[src/rtl/sprite_pkg.sv]
// rtl/sprite_pkg.sv - player sprite and frame-buffer constants shared by blitter and scan-out
package sprite_pkg;

  localparam int PLAYER_W = 48;
  localparam int PLAYER_H = 68;
  localparam logic [20:0] RIGHT_OFFSET = 21'd0;
  localparam logic [20:0] LEFT_OFFSET = 21'd3264;
  localparam int FB_W = 640;
  localparam int FB_H = 480;
  localparam int PIXEL_W = 4;
  localparam logic [3:0] TRANSPARENT = 4'h0;

  typedef enum logic [2:0] {
    ST_IDLE,
    ST_READ,
    ST_WAIT,
    ST_WRITE,
    ST_DONE
  } blit_state_t;

endpackage

[src/rtl/blit_coord_counter.sv]
// rtl/blit_coord_counter.sv - raster column/row walker over one sprite frame
import sprite_pkg::*;

module blit_coord_counter #(
  parameter int PLAYER_W = sprite_pkg::PLAYER_W,
  parameter int PLAYER_H = sprite_pkg::PLAYER_H,
  localparam int CW = $clog2(PLAYER_W),
  localparam int RW = $clog2(PLAYER_H + 1),
  localparam int IW = $clog2(PLAYER_W * PLAYER_H)
) (
  input  logic          i_clk,
  input  logic          i_reset,
  input  logic          i_clear,
  input  logic          i_advance,
  output logic [CW-1:0] o_col,
  output logic [RW-1:0] o_row,
  output logic [IW-1:0] o_idx,
  output logic          o_last
);

  logic [CW-1:0] r_col;
  logic [RW-1:0] r_row;
  logic [IW-1:0] r_idx;
  logic          w_col_last;
  logic          w_row_last;

  assign w_col_last = (r_col == CW'(PLAYER_W - 1));
  assign w_row_last = (r_row == RW'(PLAYER_H - 1));

  // Raster order makes r*PLAYER_W + c equal to the pixel count, so the index just counts.
  always_ff @(posedge i_clk) begin
    if (i_reset || i_clear) begin
      r_col <= '0;
      r_row <= '0;
      r_idx <= '0;
    end else if (i_advance) begin
      r_idx <= r_idx + 1'b1;
      if (w_col_last) begin
        r_col <= '0;
        r_row <= r_row + 1'b1;
      end else begin
        r_col <= r_col + 1'b1;
      end
    end
  end

  assign o_col  = r_col;
  assign o_row  = r_row;
  assign o_idx  = r_idx;
  assign o_last = w_col_last && w_row_last;

endmodule

[src/rtl/sprite_framebuffer_blitter.sv]
// rtl/sprite_framebuffer_blitter.sv - copies opaque sprite ROM pixels into the frame buffer
import sprite_pkg::*;

module sprite_framebuffer_blitter #(
  parameter int                   PLAYER_W     = sprite_pkg::PLAYER_W,
  parameter int                   PLAYER_H     = sprite_pkg::PLAYER_H,
  parameter logic [20:0]          RIGHT_OFFSET = sprite_pkg::RIGHT_OFFSET,
  parameter logic [20:0]          LEFT_OFFSET  = sprite_pkg::LEFT_OFFSET,
  parameter int                   FB_W         = sprite_pkg::FB_W,
  parameter int                   FB_H         = sprite_pkg::FB_H,
  parameter int                   PIXEL_W      = sprite_pkg::PIXEL_W,
  parameter logic [PIXEL_W-1:0]   TRANSPARENT  = sprite_pkg::TRANSPARENT
) (
  input  logic               Clk,
  input  logic               Reset,
  input  logic               start,
  input  logic [9:0]         PlayerX,
  input  logic [9:0]         PlayerY,
  input  logic               playerDirection,
  output logic               busy,
  output logic               done,
  output logic [20:0]        romAddress,
  input  logic [PIXEL_W-1:0] romData,
  output logic               fbWe,
  output logic [18:0]        fbAddress,
  output logic [PIXEL_W-1:0] fbData,
  input  logic               fbReady
);

  localparam int CW = $clog2(PLAYER_W);
  localparam int RW = $clog2(PLAYER_H + 1);
  localparam int IW = $clog2(PLAYER_W * PLAYER_H);

  blit_state_t   r_state;
  blit_state_t   w_next;
  logic [9:0]    r_x;
  logic [9:0]    r_y;
  logic [20:0]   r_base;

  logic [CW-1:0] w_col;
  logic [RW-1:0] w_row;
  logic [IW-1:0] w_idx;
  logic          w_last;
  logic          w_clear;
  logic          w_advance;
  logic          w_write_req;
  logic [10:0]   w_x11;
  logic [10:0]   w_y11;
  logic [18:0]   w_fb_lin;

  blit_coord_counter #(
    .PLAYER_W(PLAYER_W),
    .PLAYER_H(PLAYER_H)
  ) u_coord (
    .i_clk    (Clk),
    .i_reset  (Reset),
    .i_clear  (w_clear),
    .i_advance(w_advance),
    .o_col    (w_col),
    .o_row    (w_row),
    .o_idx    (w_idx),
    .o_last   (w_last)
  );

  // 11-bit screen coordinates so a sprite hanging past the right/bottom edge never wraps.
  assign w_x11    = 11'(r_x) + 11'(w_col);
  assign w_y11    = 11'(r_y) + 11'(w_row);
  assign w_fb_lin = 19'(w_y11) * 19'(FB_W) + 19'(w_x11);

  assign w_clear     = (r_state == ST_IDLE) && start;
  assign w_write_req = (r_state == ST_WRITE) && (w_x11 < 11'(FB_W)) &&
                       (w_y11 < 11'(FB_H)) && (romData != TRANSPARENT);
  assign w_advance   = (r_state == ST_WRITE) && (!w_write_req || fbReady);

  always_ff @(posedge Clk) begin
    if (Reset) begin
      r_state <= ST_IDLE;
      r_x     <= '0;
      r_y     <= '0;
      r_base  <= '0;
    end else begin
      r_state <= w_next;
      if (w_clear) begin
        r_x    <= PlayerX;
        r_y    <= PlayerY;
        r_base <= playerDirection ? LEFT_OFFSET : RIGHT_OFFSET;
      end
    end
  end

  always_comb begin
    w_next     = r_state;
    busy       = 1'b1;
    done       = 1'b0;
    romAddress = '0;
    fbWe       = 1'b0;
    fbAddress  = '0;
    fbData     = '0;
    unique case (r_state)
      ST_IDLE: begin
        busy = 1'b0;
        if (start) w_next = ST_READ;
      end
      ST_READ: begin
        romAddress = r_base + 21'(w_idx);
        w_next     = ST_WAIT;
      end
      ST_WAIT: begin
        romAddress = r_base + 21'(w_idx);
        w_next     = ST_WRITE;
      end
      ST_WRITE: begin
        // Address stays put while a write is pending, so romData stays valid too.
        romAddress = r_base + 21'(w_idx);
        fbWe       = w_write_req;
        fbAddress  = w_write_req ? w_fb_lin : 19'd0;
        fbData     = w_write_req ? romData : '0;
        if (w_advance) w_next = w_last ? ST_DONE : ST_READ;
      end
      ST_DONE: begin
        done   = 1'b1;
        w_next = ST_IDLE;
      end
      default: begin
        busy   = 1'b0;
        w_next = ST_IDLE;
      end
    endcase
  end

endmodule
[config.mk]
export PLATFORM = ihp-sg13g2
export DESIGN_NAME = sprite_framebuffer_blitter
export DESIGN_NICKNAME = d
export VERILOG_FILES = /design/src/rtl/sprite_pkg.sv /design/src/rtl/blit_coord_counter.sv /design/src/rtl/sprite_framebuffer_blitter.sv
export SDC_FILE = /design/constraint.sdc
export NUM_CORES = 1
export LEC_CHECK = 0
export CORE_UTILIZATION = 50
export DETAILED_ROUTE_END_ITERATION = 10
export DONT_BUFFER_PORTS = 1
export GPL_TIMING_DRIVEN = 0
export PLACE_DENSITY = 0.66
export SYNTH_ARGS = -nofsm -noshare
export SYNTH_HDL_FRONTEND = slang
export SYNTH_HIERARCHICAL = 1
export SYNTH_SLANG_ARGS = --single-unit
export TNS_END_PERCENT = 30
[constraint.sdc]
create_clock -name Clk -period 3.7 [get_ports Clk]
set_input_delay 0 -clock Clk [delete_from_list [all_inputs] [get_ports Clk]]
set_output_delay 0 -clock Clk [all_outputs]
set_load 0.05 [all_outputs]
Word level (Yosys, flattened, before mapping)
Index checks and enable logic that the tools add are counted.

Register bits after elaboration: 69. Latch bits: 0. RAM bits: 0. Bits in read-only memories: 0. Input bits: 29. Output and inout bits: 47. Logic and storage cells: 54. Memories: 0.

Add/subtract/negate cells: 7. Multipliers: 1. Div/mod/pow operators: 0. Magnitude comparators: 2. Equality and inequality tests: 8. Shifts and indexed selects: 0. Muxes and demuxes: 14. Bitwise logic cells: 0. Reduce and logical (&&, ||, !) cells: 15.

Operator list (count): two-way mux 19 bit (2); adder 21 x 12 -> 21 bit (1); two-way mux 21 bit (1); adder 19 x 11 -> 19 bit (1); adder 12 x 1 -> 12 bit, second input constant (1); multiplier 11 x 3 -> 12 bit, second input constant (1); two-way mux 12 bit (1); one-hot mux 3 bit (4 select lines) (1); adder 10 x 6 -> 11 bit (1); adder 10 x 7 -> 11 bit (1); less-than comparator 11 x 10 -> 1 bit, second input constant (1); less-than comparator 11 x 9 -> 1 bit, second input constant (1); two-way mux 3 bit (3); two-way mux 4 bit (2); adder 7 x 1 -> 7 bit, second input constant (1); == test 7 bit, second input constant (1); adder 6 x 1 -> 6 bit, second input constant (1); == test 3 x 2 -> 1 bit, second input constant (2); == test 6 bit, second input constant (1); logical AND 1 bit (6); two-way mux 6 bit (1); AND reduction 2 bit (2); nonzero test 4 bit (1); OR reduction 4 bit (1); other kinds (9) (12).

Longest topological paths before layout
Gate-level depths: netlist of run 1.

Depth in word-level cells: 10. Depth in mapped cells: 21. Depth with buffers taken out: 16.

By module
The synthesis of run 1 kept the hierarchy.

Modules (own cells, without submodules): sprite_framebuffer_blitter (instances 1, cells each 590, area each 6662.1 um^2, sequential area each 1175.7 um^2); blit_coord_counter (instances 1, cells each 131, area each 2311.5 um^2, sequential area each 1224.7 um^2).

Worst setup path before layout of run 1
Ideal clock, no wire load.

Path type: flip-flop to flip-flop. Start point: register r_y[1]. End point: register u_coord.r_row[6], in the netlist u_coord/o_row[6]. Library setup time: 0.125 ns. Arrival time: 2.532 ns. Data required time: 3.575 ns. Slack: 1.044 ns. Cell stages (with the launch flop): 21. Path buffers: 4. Clock period less this slack: 2.656 ns. Cells stage by stage: dfrbpq_1 buf_16 a22oi_1 nor4_1 nor2_2 a21o_1 buf_8 nor3_1 nand2_1 o21ai_1 buf_1 a22oi_1 nand2b_1 nand3_1 nor2_1 nor2_1 buf_16 and4_2 nand4_1 or4_1 a21oi_1.

Word-level cells in the longest chain between the ends: 8.

RTL lines: start: declaration (RTL line sprite_framebuffer_blitter.sv:37) `logic [9:0] r_y;`; start signal: assignment (RTL line sprite_framebuffer_blitter.sv:85) `r_y <= PlayerY;`; adder 10 x 7 -> 11 bit (RTL line sprite_framebuffer_blitter.sv:67) `assign w_y11 = 11'(r_y) + 11'(w_row);`; less-than comparator 11 x 9 -> 1 bit (RTL line sprite_framebuffer_blitter.sv:72) `(w_y11 < 11'(FB_H)) && (romData != TRANSPARENT);`; logical AND 1 bit (RTL line sprite_framebuffer_blitter.sv:71) `assign w_write_req = (r_state == ST_WRITE) && (w_x11 < 11'(FB_W)) &&`; logical AND 1 bit (RTL line sprite_framebuffer_blitter.sv:72); logical NOT 1 bit (RTL line sprite_framebuffer_blitter.sv:73) `assign w_advance = (r_state == ST_WRITE) && (!w_write_req || fbReady);`; logical OR 1 bit (RTL line sprite_framebuffer_blitter.sv:73); logical AND 1 bit (RTL line sprite_framebuffer_blitter.sv:73); via w_advance (RTL line sprite_framebuffer_blitter.sv:45) `logic w_advance;`; AND reduction 2 bit (no line); end signal: assignment (RTL line blit_coord_counter.sv:40) `r_row <= r_row + 1'b1;`; end: declaration (RTL line blit_coord_counter.sv:22) `logic [RW-1:0] r_row;`.

The timed path passes the listed nets, and every way through them passes these cells. A chain may end at the register's enable or synchronous reset.

Worst setup path after layout of run 1
Start point: register u_coord.r_row[1], in the netlist u_coord/o_row[1]. End point: register u_coord.r_row[6], in the netlist u_coord/o_row[6].

Word-level cells in the longest chain between the ends: 8. Elaborated cells on any way between the ends: 9. Classes of those cells: add/sub (2); order compare (1); reduce/logical (6).

RTL lines (RTL line): adder 10 x 7 -> 11 bit (sprite_framebuffer_blitter.sv:67); less-than comparator 11 x 9 -> 1 bit (sprite_framebuffer_blitter.sv:72); logical AND 1 bit (sprite_framebuffer_blitter.sv:71); logical AND 1 bit (sprite_framebuffer_blitter.sv:72); logical NOT 1 bit (sprite_framebuffer_blitter.sv:73); logical OR 1 bit (sprite_framebuffer_blitter.sv:73); logical AND 1 bit (sprite_framebuffer_blitter.sv:73); via w_advance (sprite_framebuffer_blitter.sv:45); AND reduction 2 bit (no line).

The timed path passes the listed nets, and every way through them passes these cells.

==> results.cfg, run 1 <==
[outcome]
status = finished clean

[worst_setup_path]
crit_path_start_kind = register
cp.required_ns = 3.81
critPathKind = register to register
reg2reg_slack_ns = 0.26
cp.arrival_ns = 3.55
end_kind = register
cp_max_fo = 8

[detailed_routing]
wl_metal3_um = 7940
wl_metal4_um = 680
wirelength_um = 19500
antenna_left = 0
drt-pass1-iter-count = 5
vias = 5146
drcViolationCount = 0
wl_per_cell_um = 23.0
drt_iter0_drc = 345
avgViaCountPerCell = 6.05
drt-metal2-wl_um = 10900

[synth]
syn-cell-area_sq_mm = 0.00897
postSynthCellCount = 721
synth-main-ff-cell = dfrbpq_1
postSynthRegisterBits = 49
avgSynthCellArea_sq_um = 12.4
yosys.cell_count.top_type = nor2_1
ys_seq_area_share_pct = 26.8
yosysTopAreaCellShare_pct = 26.8
yosys.area.top_type = dfrbpq_1
yosysWarnings = 4
synthTopCellsByCount = nor2_1, nand2_1, a21oi_1, xnor2_1, dfrbpq_1
synthTopCellsByArea = dfrbpq_1, xnor2_1, nor2_1
synthDistinctLibCells = 39

[global_route]
grtUsagemetal4_pct = 0
grt_overflow = 0
grtUsagemetal3_pct = 13.3
grtUsagemetal2_pct = 25.3
grt_pass1_vias = 4974
grt_pass1_wl_um = 31300
grt_use_total_pct = 9.29
antenna_found_initial = 0
busiest_layer = Metal2
grt_max_degree = 9

[power]
power.static_leakage_nw = 493
p_per_area_mw_per_mm2 = 121
total_power_mw = 1.23
max-vdd-ir-drop_mv = 1.67

[timing]
min_period_over_period_pct = 93.1
hold_viol = 0
finalSetupTns_ns = 0
max_freq_mhz = 290
timing.final.setup_violations = 0
tightest_slew_ns = 0.695
max_slew_margin_pct = 72.3
finalMaxSlewViolations = 0
fin_skew_ns = 0.00704
rsz0062_at_grt = no
drv_fanout = 0
min_period_ns = 3.44

[die]
dieArea_sq_mm = 0.0286
start_util_pct = 50.8
core-area_sq_mm = 0.0177
ios = 76
rows = 35
floorplan.die.width_um = 169
die_h_um = 169
tapCellCount = 0

[clock_network]
clock_latency_ns = 0.23
cts_max_level = 3
cts_buffer_depth = 2
cts_root_buffer = buf_4
clock-sinks = 49
cts_made_buffers = 9
cts_tree = built
clkSlewWorstSetupHoldPaths_ns = 0.05

[flow_run]
maxCapViolCount = 0

[cells_and_area]
diodes = 0
final_cells = 850
drive_above_1_share_pct = 5.53
final_nets = 874
syn2layout_area_growth_pct = 13.9

[place]
dpl.hpwl_um = 15800
gp_congestion = 0.502
dpl.cell_count = 803
io_buffers = 0

[hold_path]
hp-class = input pin to register
[where the power goes]
part / internal [mW] / total [mW] / switching, mW
clock: 0.0955 / 0.219 / 0.123
sequential: 0.739 / 0.749 / 0.00974
combinational: 0.100 / 0.264 / 0.164
[metrics by stage]
step	utilization, %	hold slack (ns)	cell area [sq um]	setup slack (ns)
6_report	57.9	0.0302	10200	0.256
3_5_place_dp	54.2	0.113	9570	0.0623
3_3_place_gp	53.1	0.109	9370	0.473
2_1_floorplan	-	0.104	9370	1.04
5_1_grt	57.9	0.0175	10200	0.0123
4_1_cts	57.6	0.0134	10200	0.0200
[placed cells by master (no fill, tap or decap), types with 2 or more instances in the layout]
cell           count
a21oi_1           65
or3_1              5
nor2_1           100
nor2b_1            3
a21o_1             8
dfrbpq_1          49
buf_1             77
a221oi_1          19
nor3_1            27
o21ai_1           41
buf_4             15
buf_8              2
tielo              8
or2_1             12
tiehi             49
nand2_1           87
buf_16             2
mux2_1             6
a22oi_1           11
a21oi_2            2
nor4_2             5
buf_2             11
nand3_1           16
nand4_1           15
nor2_2             6
or4_1              3
nor4_1            10
and3_1             6
nand2b_1           5
inv_1             33
xnor2_1           53
nand3b_1          11
dlygate4sd3_1     26
and2_1            32
and4_1             3
xor2_1            23
[state kept, by name, summed over array words and instances (netlist names)]
name,flops
u_coord/o_col,6
r_state,3
u_coord/o_idx,12
r_base,1
u_coord/o_row,7
r_y,10
r_x,10
[area by class of cell]
type                    instances  area (sq um)
clock inverters                 7          38.1
clock buffers                   9           131
tie cells                      57           414
fillers                      1059          7440
multi-input cells             577          5780
repair buffers                 59           666
plain buffers                  65           642
flip-flops and latches         49          2400
inverters                      27           149
[cell families after synthesis]
logic type      synth area share (%)
compound gates                  16.6
simple gates                    33.9
mux                             1.44
flops                           26.8
xor+xnor                        12.3
other cells                    0.243
buf+inv                         8.82
[routing by layer]
metal	part of all wire [%]	vias to the layer above
Metal5	0.020	-
Metal2	56	2323
Metal1	-	2675
Metal3	41	146
Metal4	3.5	2
[path summary, 6_finish.rpt]
check,from,cells after the start,endpoint
min,start,4,r_state[0]
min reg2reg,r_x[1],2,r_x[1]
max,u_coord/o_row[1],22,u_coord/o_row[6]
max reg2reg,u_coord/o_row[1],22,u_coord/o_row[6]
[worst max-delay path, cell delays in order (launching register included)]
cell      delay, ns
dfrbpq_1       0.21
buf_1          0.18
a22oi_1        0.18
o21ai_1        0.10
buf_4          0.10
a221oi_1       0.23
a21o_1         0.18
buf_8          0.09
nor2_2         0.03
a221oi_1       0.16
buf_4          0.14
buf_1          0.17
a22oi_1        0.11
nand2b_1       0.16
nand3_1        0.10
nor2_1         0.11
nor2_2         0.12
buf_16         0.10
buf_2          0.12
and4_2         0.24
nand4_1        0.19
or4_1          0.23
a21oi_1        0.07
[what timing repair did]
| action | 4_1_cts | 5_1_grt |
|---|---|---|
| setup endpoints to repair | 0 | 24 |
| resized for setup | 0 | 4 |
| setup buffers | 0 | 5 |
| endpoints found under the hold margin | 24 | 0 |
| hold buffers | 26 | 0 |
No activity file was read; power rests on OpenSTA's default activity.
==> run 2: changes to the inputs <==
--- a/config.mk
+++ b/config.mk
@@ -5,9 +5,12 @@
 export SDC_FILE = /design/constraint.sdc
 export NUM_CORES = 1
 export LEC_CHECK = 0
+export ABC_AREA = 1
 export CORE_UTILIZATION = 50
+export CTS_CLUSTER_SIZE = 4
 export DETAILED_ROUTE_END_ITERATION = 10
 export DONT_BUFFER_PORTS = 1
+export GPL_ROUTABILITY_DRIVEN = 0
 export GPL_TIMING_DRIVEN = 0
 export PLACE_DENSITY = 0.66
 export SYNTH_ARGS = -nofsm -noshare
==> run 2 against run 1 <==
  * Clock skew is 0.0040 ns lower
  * Non-clock buffer count down 68
  * Cell count shrank 24%
  * Sequential share of layout area is 7.8 points higher
  * Combinational power is 6% lower
  * Wire length decreased by 35%
  * First-iteration DRC count down 42%
  * Worst setup slack better by 0.23 ns
  * Synthesized cell count is 25% lower
  * Flip-flop and latch count unchanged
  * Area after synthesis shrank 26%
  * Highest routed layer unchanged
==> results.cfg, run 2 <==
[outcome]
status = finished clean

[synth]
yosys.cell_count.top_type = inv_1
synthTopCellsByCount = inv_1, nand2_1, nor2_1, dfrbpq_1, a21oi_1
avgSynthCellArea_sq_um = 12.2
postSynthRegisterBits = 49
syn-cell-area_sq_mm = 0.00662
ys_seq_area_share_pct = 36.3
yosysTopAreaCellShare_pct = 36.3
synth-main-ff-cell = dfrbpq_1
synthDistinctLibCells = 29
yosys.area.top_type = dfrbpq_1
yosysWarnings = 4
postSynthCellCount = 544
synthTopCellsByArea = dfrbpq_1, nand2_1, inv_1

[worst_setup_path]
cp_max_fo = 6
critPathKind = register to register
max_stage_delay_ns = 0.28
cp.required_ns = 3.81
crit_top_cell = nand3_1
cp_num_buf_inv = 2
crit_family = simple AND/OR/NAND/NOR gates
path_cells = nand2_2 > o21ai_1 > nand2_1 > nand3_1 > nand3_1 > nand2_1 > nand2_1 > nand3_1 > nand3_1 > xnor2_1 > nor2_1 > inv_1 > nor2_1 > nor2_1 > inv_1 > nor2_1 > nor2b_1 > nand2_2 > nor3_2 > nand4_1 > nor3_2 > nand3_1 > nand2b_1 > nor2b_1
cp.arrival_ns = 3.32
end_kind = register
slowest_stage = nor2b_1
crit_path_start_kind = register

[global_route]
grt_use_total_pct = 7.78
antenna_found_initial = 0
grt_pass1_vias = 3290
grt_max_degree = 9
grt_overflow = 0
grt_pass1_wl_um = 20000

[timing]
max_slew_margin_pct = 68.9
min_period_over_period_pct = 86.8
fin_skew_ns = 0.00302
finalMaxSlewViolations = 0
drv_fanout = 0
fin_ws_ns = 0.490
timing.final.setup_violations = 0
min_period_ns = 3.21
finalSetupTns_ns = 0
rsz0062_at_grt = no
tightest_slew_ns = 0.779
max_freq_mhz = 312
hold_viol = 0

[cells_and_area]
seqCellArea_sq_mm = 0.00240
largest_register_ffs = 12
diodes = 0
layout_commonest_cell = inv_1
drive_above_1_share_pct = 7.08
layout_common_cells = inv_1, nand2_1, nor2_1, dfrbpq_1, tiehi
fill_cells = 777
multiInputGateArea_sq_mm = 0.00356
final_nets = 674
syn2layout_area_growth_pct = 15.8

[clock_network]
cts_buffer_depth = 2
clkSlewWorstSetupHoldPaths_ns = 0.05
cts_root_buffer = buf_4
clock-sinks = 49
postCtsSetupRepairBufs = 0
clock_latency_ns = 0.23
cts_tree = built
cts_max_level = 3
cts_made_buffers = 9

[flow_run]
maxCapViolCount = 0

[die]
rows = 30
floorplan.die.width_um = 150
dieArea_sq_mm = 0.0225
die_h_um = 150
core-area_sq_mm = 0.0130
tapCellCount = 0
ios = 76
start_util_pct = 50.9

[detailed_routing]
drt-pass1-iter-count = 4
drt-metal2-wl_um = 7180
avgViaCountPerCell = 5.32
vias = 3455
drt_iter0_drc = 200
antenna_left = 0
wl_metal3_um = 5010
drcViolationCount = 0
wirelength_um = 12700
wl_metal4_um = 511
wl_per_cell_um = 19.5

[power]
p_per_area_mw_per_mm2 = 161
max-vdd-ir-drop_mv = 2.39
power.static_leakage_nw = 355

[place]
dpl.hpwl_um = 10600
io_buffers = 0
place_ws_ns = 0.496

[hold_path]
hp-class = input pin to register
## run 2: changes by cell type in the layout (fill, tap and decap cells not counted), moves of 16 or more
cell      change
nor2b_1      +20
buf_1        -46
xnor2_1      -35
nor2_1       -39
a21oi_1      -25
inv_1        +60
a221oi_1     -19
and2_1       -31
nand2_2      +16
## run 2: timing repair
item,4_1_cts,5_1_grt
hold buffers,24,1
endpoints found under the setup margin,0,0
hold endpoints to repair,29,2
resized for setup,0,0
## run 2: routing by layer
metal	share of wire (%)	GRT usage, %	vias up
Metal5	0.047	0	-
Metal4	4.0	0.184	2
Metal3	39	10.8	101
Metal2	56	21.3	1466
Metal1	-	-	1886
## run 2: area by class of cell
| type | instances | area share (%) |
|---|---|---|
| buffer | 20 | 1.89 |
| clock buffer | 9 | 1.70 |
| clock inverter | 7 | 0.497 |
| inverter | 89 | 6.43 |
| multi-input combinational | 383 | 46.4 |
| sequential | 49 | 31.3 |
| tie | 57 | 5.39 |
| timing repair buffer | 36 | 6.36 |
## run 2: power breakdown
| part | internal (mW) | switching [mW] | total, mW |
|---|---|---|---|
| sequential | 0.752 | 0.0156 | 0.768 |
| clock | 0.0954 | 0.121 | 0.217 |
| combinational | 0.0889 | 0.159 | 0.248 |
| total | 0.937 | 0.296 | 1.23 |
## run 2: worst reg2reg max path: stages, from the launching register on
cell and delay [ns]:
dfrbpq_1 0.24, nand2_2 0.09, o21ai_1 0.14, nand2_1 0.09, nand3_1 0.07, nand3_1 0.10, nand2_1 0.07, nand2_1 0.07
nand3_1 0.06, nand3_1 0.16, xnor2_1 0.18, nor2_1 0.13, inv_1 0.07, nor2_1 0.06, nor2_1 0.06, inv_1 0.12
nor2_1 0.10, nor2b_1 0.28, nand2_2 0.13, nor3_2 0.14, nand4_1 0.25, nor3_2 0.20, nand3_1 0.13, nand2b_1 0.06
nor2b_1 0.10
## run 2: logic make-up (layout without fill, tap and decap cells)
| group | count (synthesis) | in the layout | synth area share [%] |
|---|---|---|---|
| and+or+nand+nor | 271 | 271 | 35.4 |
| AOI/OAI and AO/OA | 76 | 76 | 10.5 |
| xor gates and xnor gates | 36 | 36 | 7.89 |
| buffers and inverters | 109 | 161 | 9.65 |
| other | 3 | 57 | 0.329 |
| DFF | 49 | 49 | 36.3 |
## run 2: path summary, 6_finish.rpt
path,end,startpoint,depth (start not counted),slack [ns]
min reg2reg,r_y[3],r_y[3],2,0.31
min,r_y[4],start,4,0.12
max,u_coord/o_idx[11],u_coord/o_row[0],24,0.49
max reg2reg,u_coord/o_idx[11],u_coord/o_row[0],24,0.49
## run 2: through the flow
stage / util, % / cells / total power [mW] / area, sq um / hold slack (ns)
CTS: 58.8 / 649 / 1.24 / 7650 / 0.00592
finish: 59.0 / 650 / 1.23 / 7670 / 0.116
detailed placement: 54.5 / 609 / 1.01 / 7090 / 0.0593
global placement: 53.9 / 598 / 0.992 / 7010 / 0.0602
global route: 59.0 / 650 / 1.29 / 7670 / 0.109
floorplan: - / 598 / 0.961 / 7010 / 0.0527
==> run 3: changes to the inputs <==
--- a/config.mk
+++ b/config.mk
@@ -12,6 +12,7 @@
 export DONT_BUFFER_PORTS = 1
 export GPL_ROUTABILITY_DRIVEN = 0
 export GPL_TIMING_DRIVEN = 0
+export MAX_ROUTING_LAYER = Metal4
 export PLACE_DENSITY = 0.66
 export SYNTH_ARGS = -nofsm -noshare
 export SYNTH_HDL_FRONTEND = slang
==> run 3 against run 2 <==
  * Utilization unchanged
  * Highest routed layer is now Metal4
  * Via count decreased by 0.78%
  * Total power about the same
  * Count of clock-buffer cells in the layout stayed put
  * Largest power group unchanged
  * Worst hold slack got worse by 0.0016 ns
  * Critical path depth unchanged
  * Largest cell class unchanged
  * Combinational power hardly changed
==> results.cfg, run 3 (synthesized netlist as in run 2, its figures left out) <==
[outcome]
status = finished clean

[detailed_routing]
drt-metal2-wl_um = 7280
drt_iter0_drc = 215
drt-pass1-iter-count = 4
drcViolationCount = 0
antenna_left = 0
wirelength_um = 12700
avgViaCountPerCell = 5.27
dr.max_layer_used = Metal4
wl_per_cell_um = 19.6
wl_metal4_um = 439
wl_metal3_um = 5010
vias = 3428

[timing]
rsz0062_at_grt = no
max_freq_mhz = 311
finalSetupTns_ns = 0
hold_slack_ns = 0.115
fin_skew_ns = 0.00323
min_period_over_period_pct = 86.9
max_slew_margin_pct = 68.5
tightest_slew_ns = 0.790
min_period_ns = 3.22
hold_viol = 0
drv_fanout = 0
finalMaxSlewViolations = 0
timing.final.setup_violations = 0

[cells_and_area]
final_cells = 650
layout_commonest_cell = inv_1
final_area_sq_mm = 0.00767
layout_common_cells = inv_1, nand2_1, nor2_1, dfrbpq_1, tiehi
diodes = 0
drive_above_1_share_pct = 7.08
syn2layout_area_growth_pct = 15.8
final_nets = 674
largest_register_ffs = 12
fin_util_pct = 59.0

[global_route]
grt_max_degree = 9
antenna_found_initial = 0
grt_pass1_vias = 3318
grt_overflow = 0
grt_use_total_pct = 10.8
grt_pass1_wl_um = 20000

[place]
dpl.hpwl_um = 10600
placed_area_sq_mm = 0.00709
dpl.cell_count = 609
io_buffers = 0

[die]
tapCellCount = 0
core-area_sq_mm = 0.0130
ios = 76
floorplan.die.width_um = 150
rows = 30
start_util_pct = 50.9
dieArea_sq_mm = 0.0225
die_h_um = 150

[worst_setup_path]
end_kind = register
critPathKind = register to register
cp.arrival_ns = 3.33
cp_max_fo = 6
path_cells = nand2_2 > o21ai_1 > nand2_1 > nand3_1 > nand3_1 > nand2_1 > nand2_1 > nand3_1 > nand3_1 > xnor2_1 > nor2_1 > inv_1 > nor2_1 > nor2_1 > inv_1 > nor2_1 > nor2b_1 > nand2_2 > nor3_2 > nand4_1 > nor3_2 > nand3_1 > nand2b_1 > nor2b_1
reg2reg_slack_ns = 0.48
cp.required_ns = 3.81
r2r_cells = 24
slowest_stage = nor2b_1
cp_num_buf_inv = 2
crit_top_cell = nand3_1
endpoint = u_coord/o_idx[11]
crit_family = simple AND/OR/NAND/NOR gates
worstReg2RegEnd = u_coord/o_idx[11]
path_depth = 24
crit_path_start_kind = register
r2r_start = u_coord/o_row[0]
startpoint = u_coord/o_row[0]
max_stage_delay_ns = 0.27

[flow_run]
maxCapViolCount = 0

[clock_network]
cts_tree = built
cts_resized = 0
clock-sinks = 49
cts_buffer_depth = 2
clock_latency_ns = 0.23
cts_made_buffers = 9
clkSlewWorstSetupHoldPaths_ns = 0.05
cts_root_buffer = buf_4
cts_max_level = 3

[hold_path]
min-delay-start = start
hp-class = input pin to register

[power]
max-vdd-ir-drop_mv = 2.39
p_per_area_mw_per_mm2 = 161
power.static_leakage_nw = 355
[run 3: timing repair]
action,in CTS,in global routing
endpoints found under the hold margin,29,2
setup buffers,0,0
hold buffers,24,1
[run 3: power breakdown]
group          switching [mW]  internal [mW]  total, mW
registers              0.0155          0.752      0.768
clock network           0.122         0.0954      0.217
logic                   0.159         0.0889      0.248
[run 3: layer usage]
metal	vias up	global-route usage [%]
Metal1	1891	-
Metal4	0	0.184
Metal3	87	10.8
Metal5	-	-
Metal2	1450	21.4
[run 3: final cells by class]
cell class | instances | area (sq um)
buffer | 20 | 145
clock buffer | 9 | 131
clock inverter | 7 | 38.1
fill | 777 | 5340
inverter | 89 | 494
multi-input combinational | 383 | 3560
sequential | 49 | 2400
tie | 57 | 414
timing repair buffer | 36 | 488
[run 3: worst reg2reg max path: stages (launching register included)]
cell      delay, ns
dfrbpq_1       0.24
nand2_2        0.09
o21ai_1        0.14
nand2_1        0.09
nand3_1        0.07
nand3_1        0.11
nand2_1        0.07
nand2_1        0.07
nand3_1        0.06
nand3_1        0.16
xnor2_1        0.18
nor2_1         0.13
inv_1          0.07
nor2_1         0.06
nor2_1         0.06
inv_1          0.12
nor2_1         0.10
nor2b_1        0.27
nand2_2        0.12
nor3_2         0.14
nand4_1        0.26
nor3_2         0.20
nand3_1        0.13
nand2b_1       0.06
nor2b_1        0.09
[run 3: worst min path at each step]
stage / to / cells after the start
final: r_y[4] / 4
after global routing: r_y[4] / 4
after CTS: r_state[0] / 3
after detailed placement: r_state[1] / 1
after global placement: r_state[2] / 1
after floorplan: r_state[1] / 1
[run 3: through the flow]
| stage | worst slack [ns] | power, mW |
|---|---|---|
| after floorplan | 1.09 | 0.961 |
| after global placement | 0.589 | 0.992 |
| after detailed placement | 0.496 | 1.01 |
| after CTS | 0.467 | 1.24 |
| after global routing | 0.0506 | 1.29 |
| final | 0.485 | 1.23 |
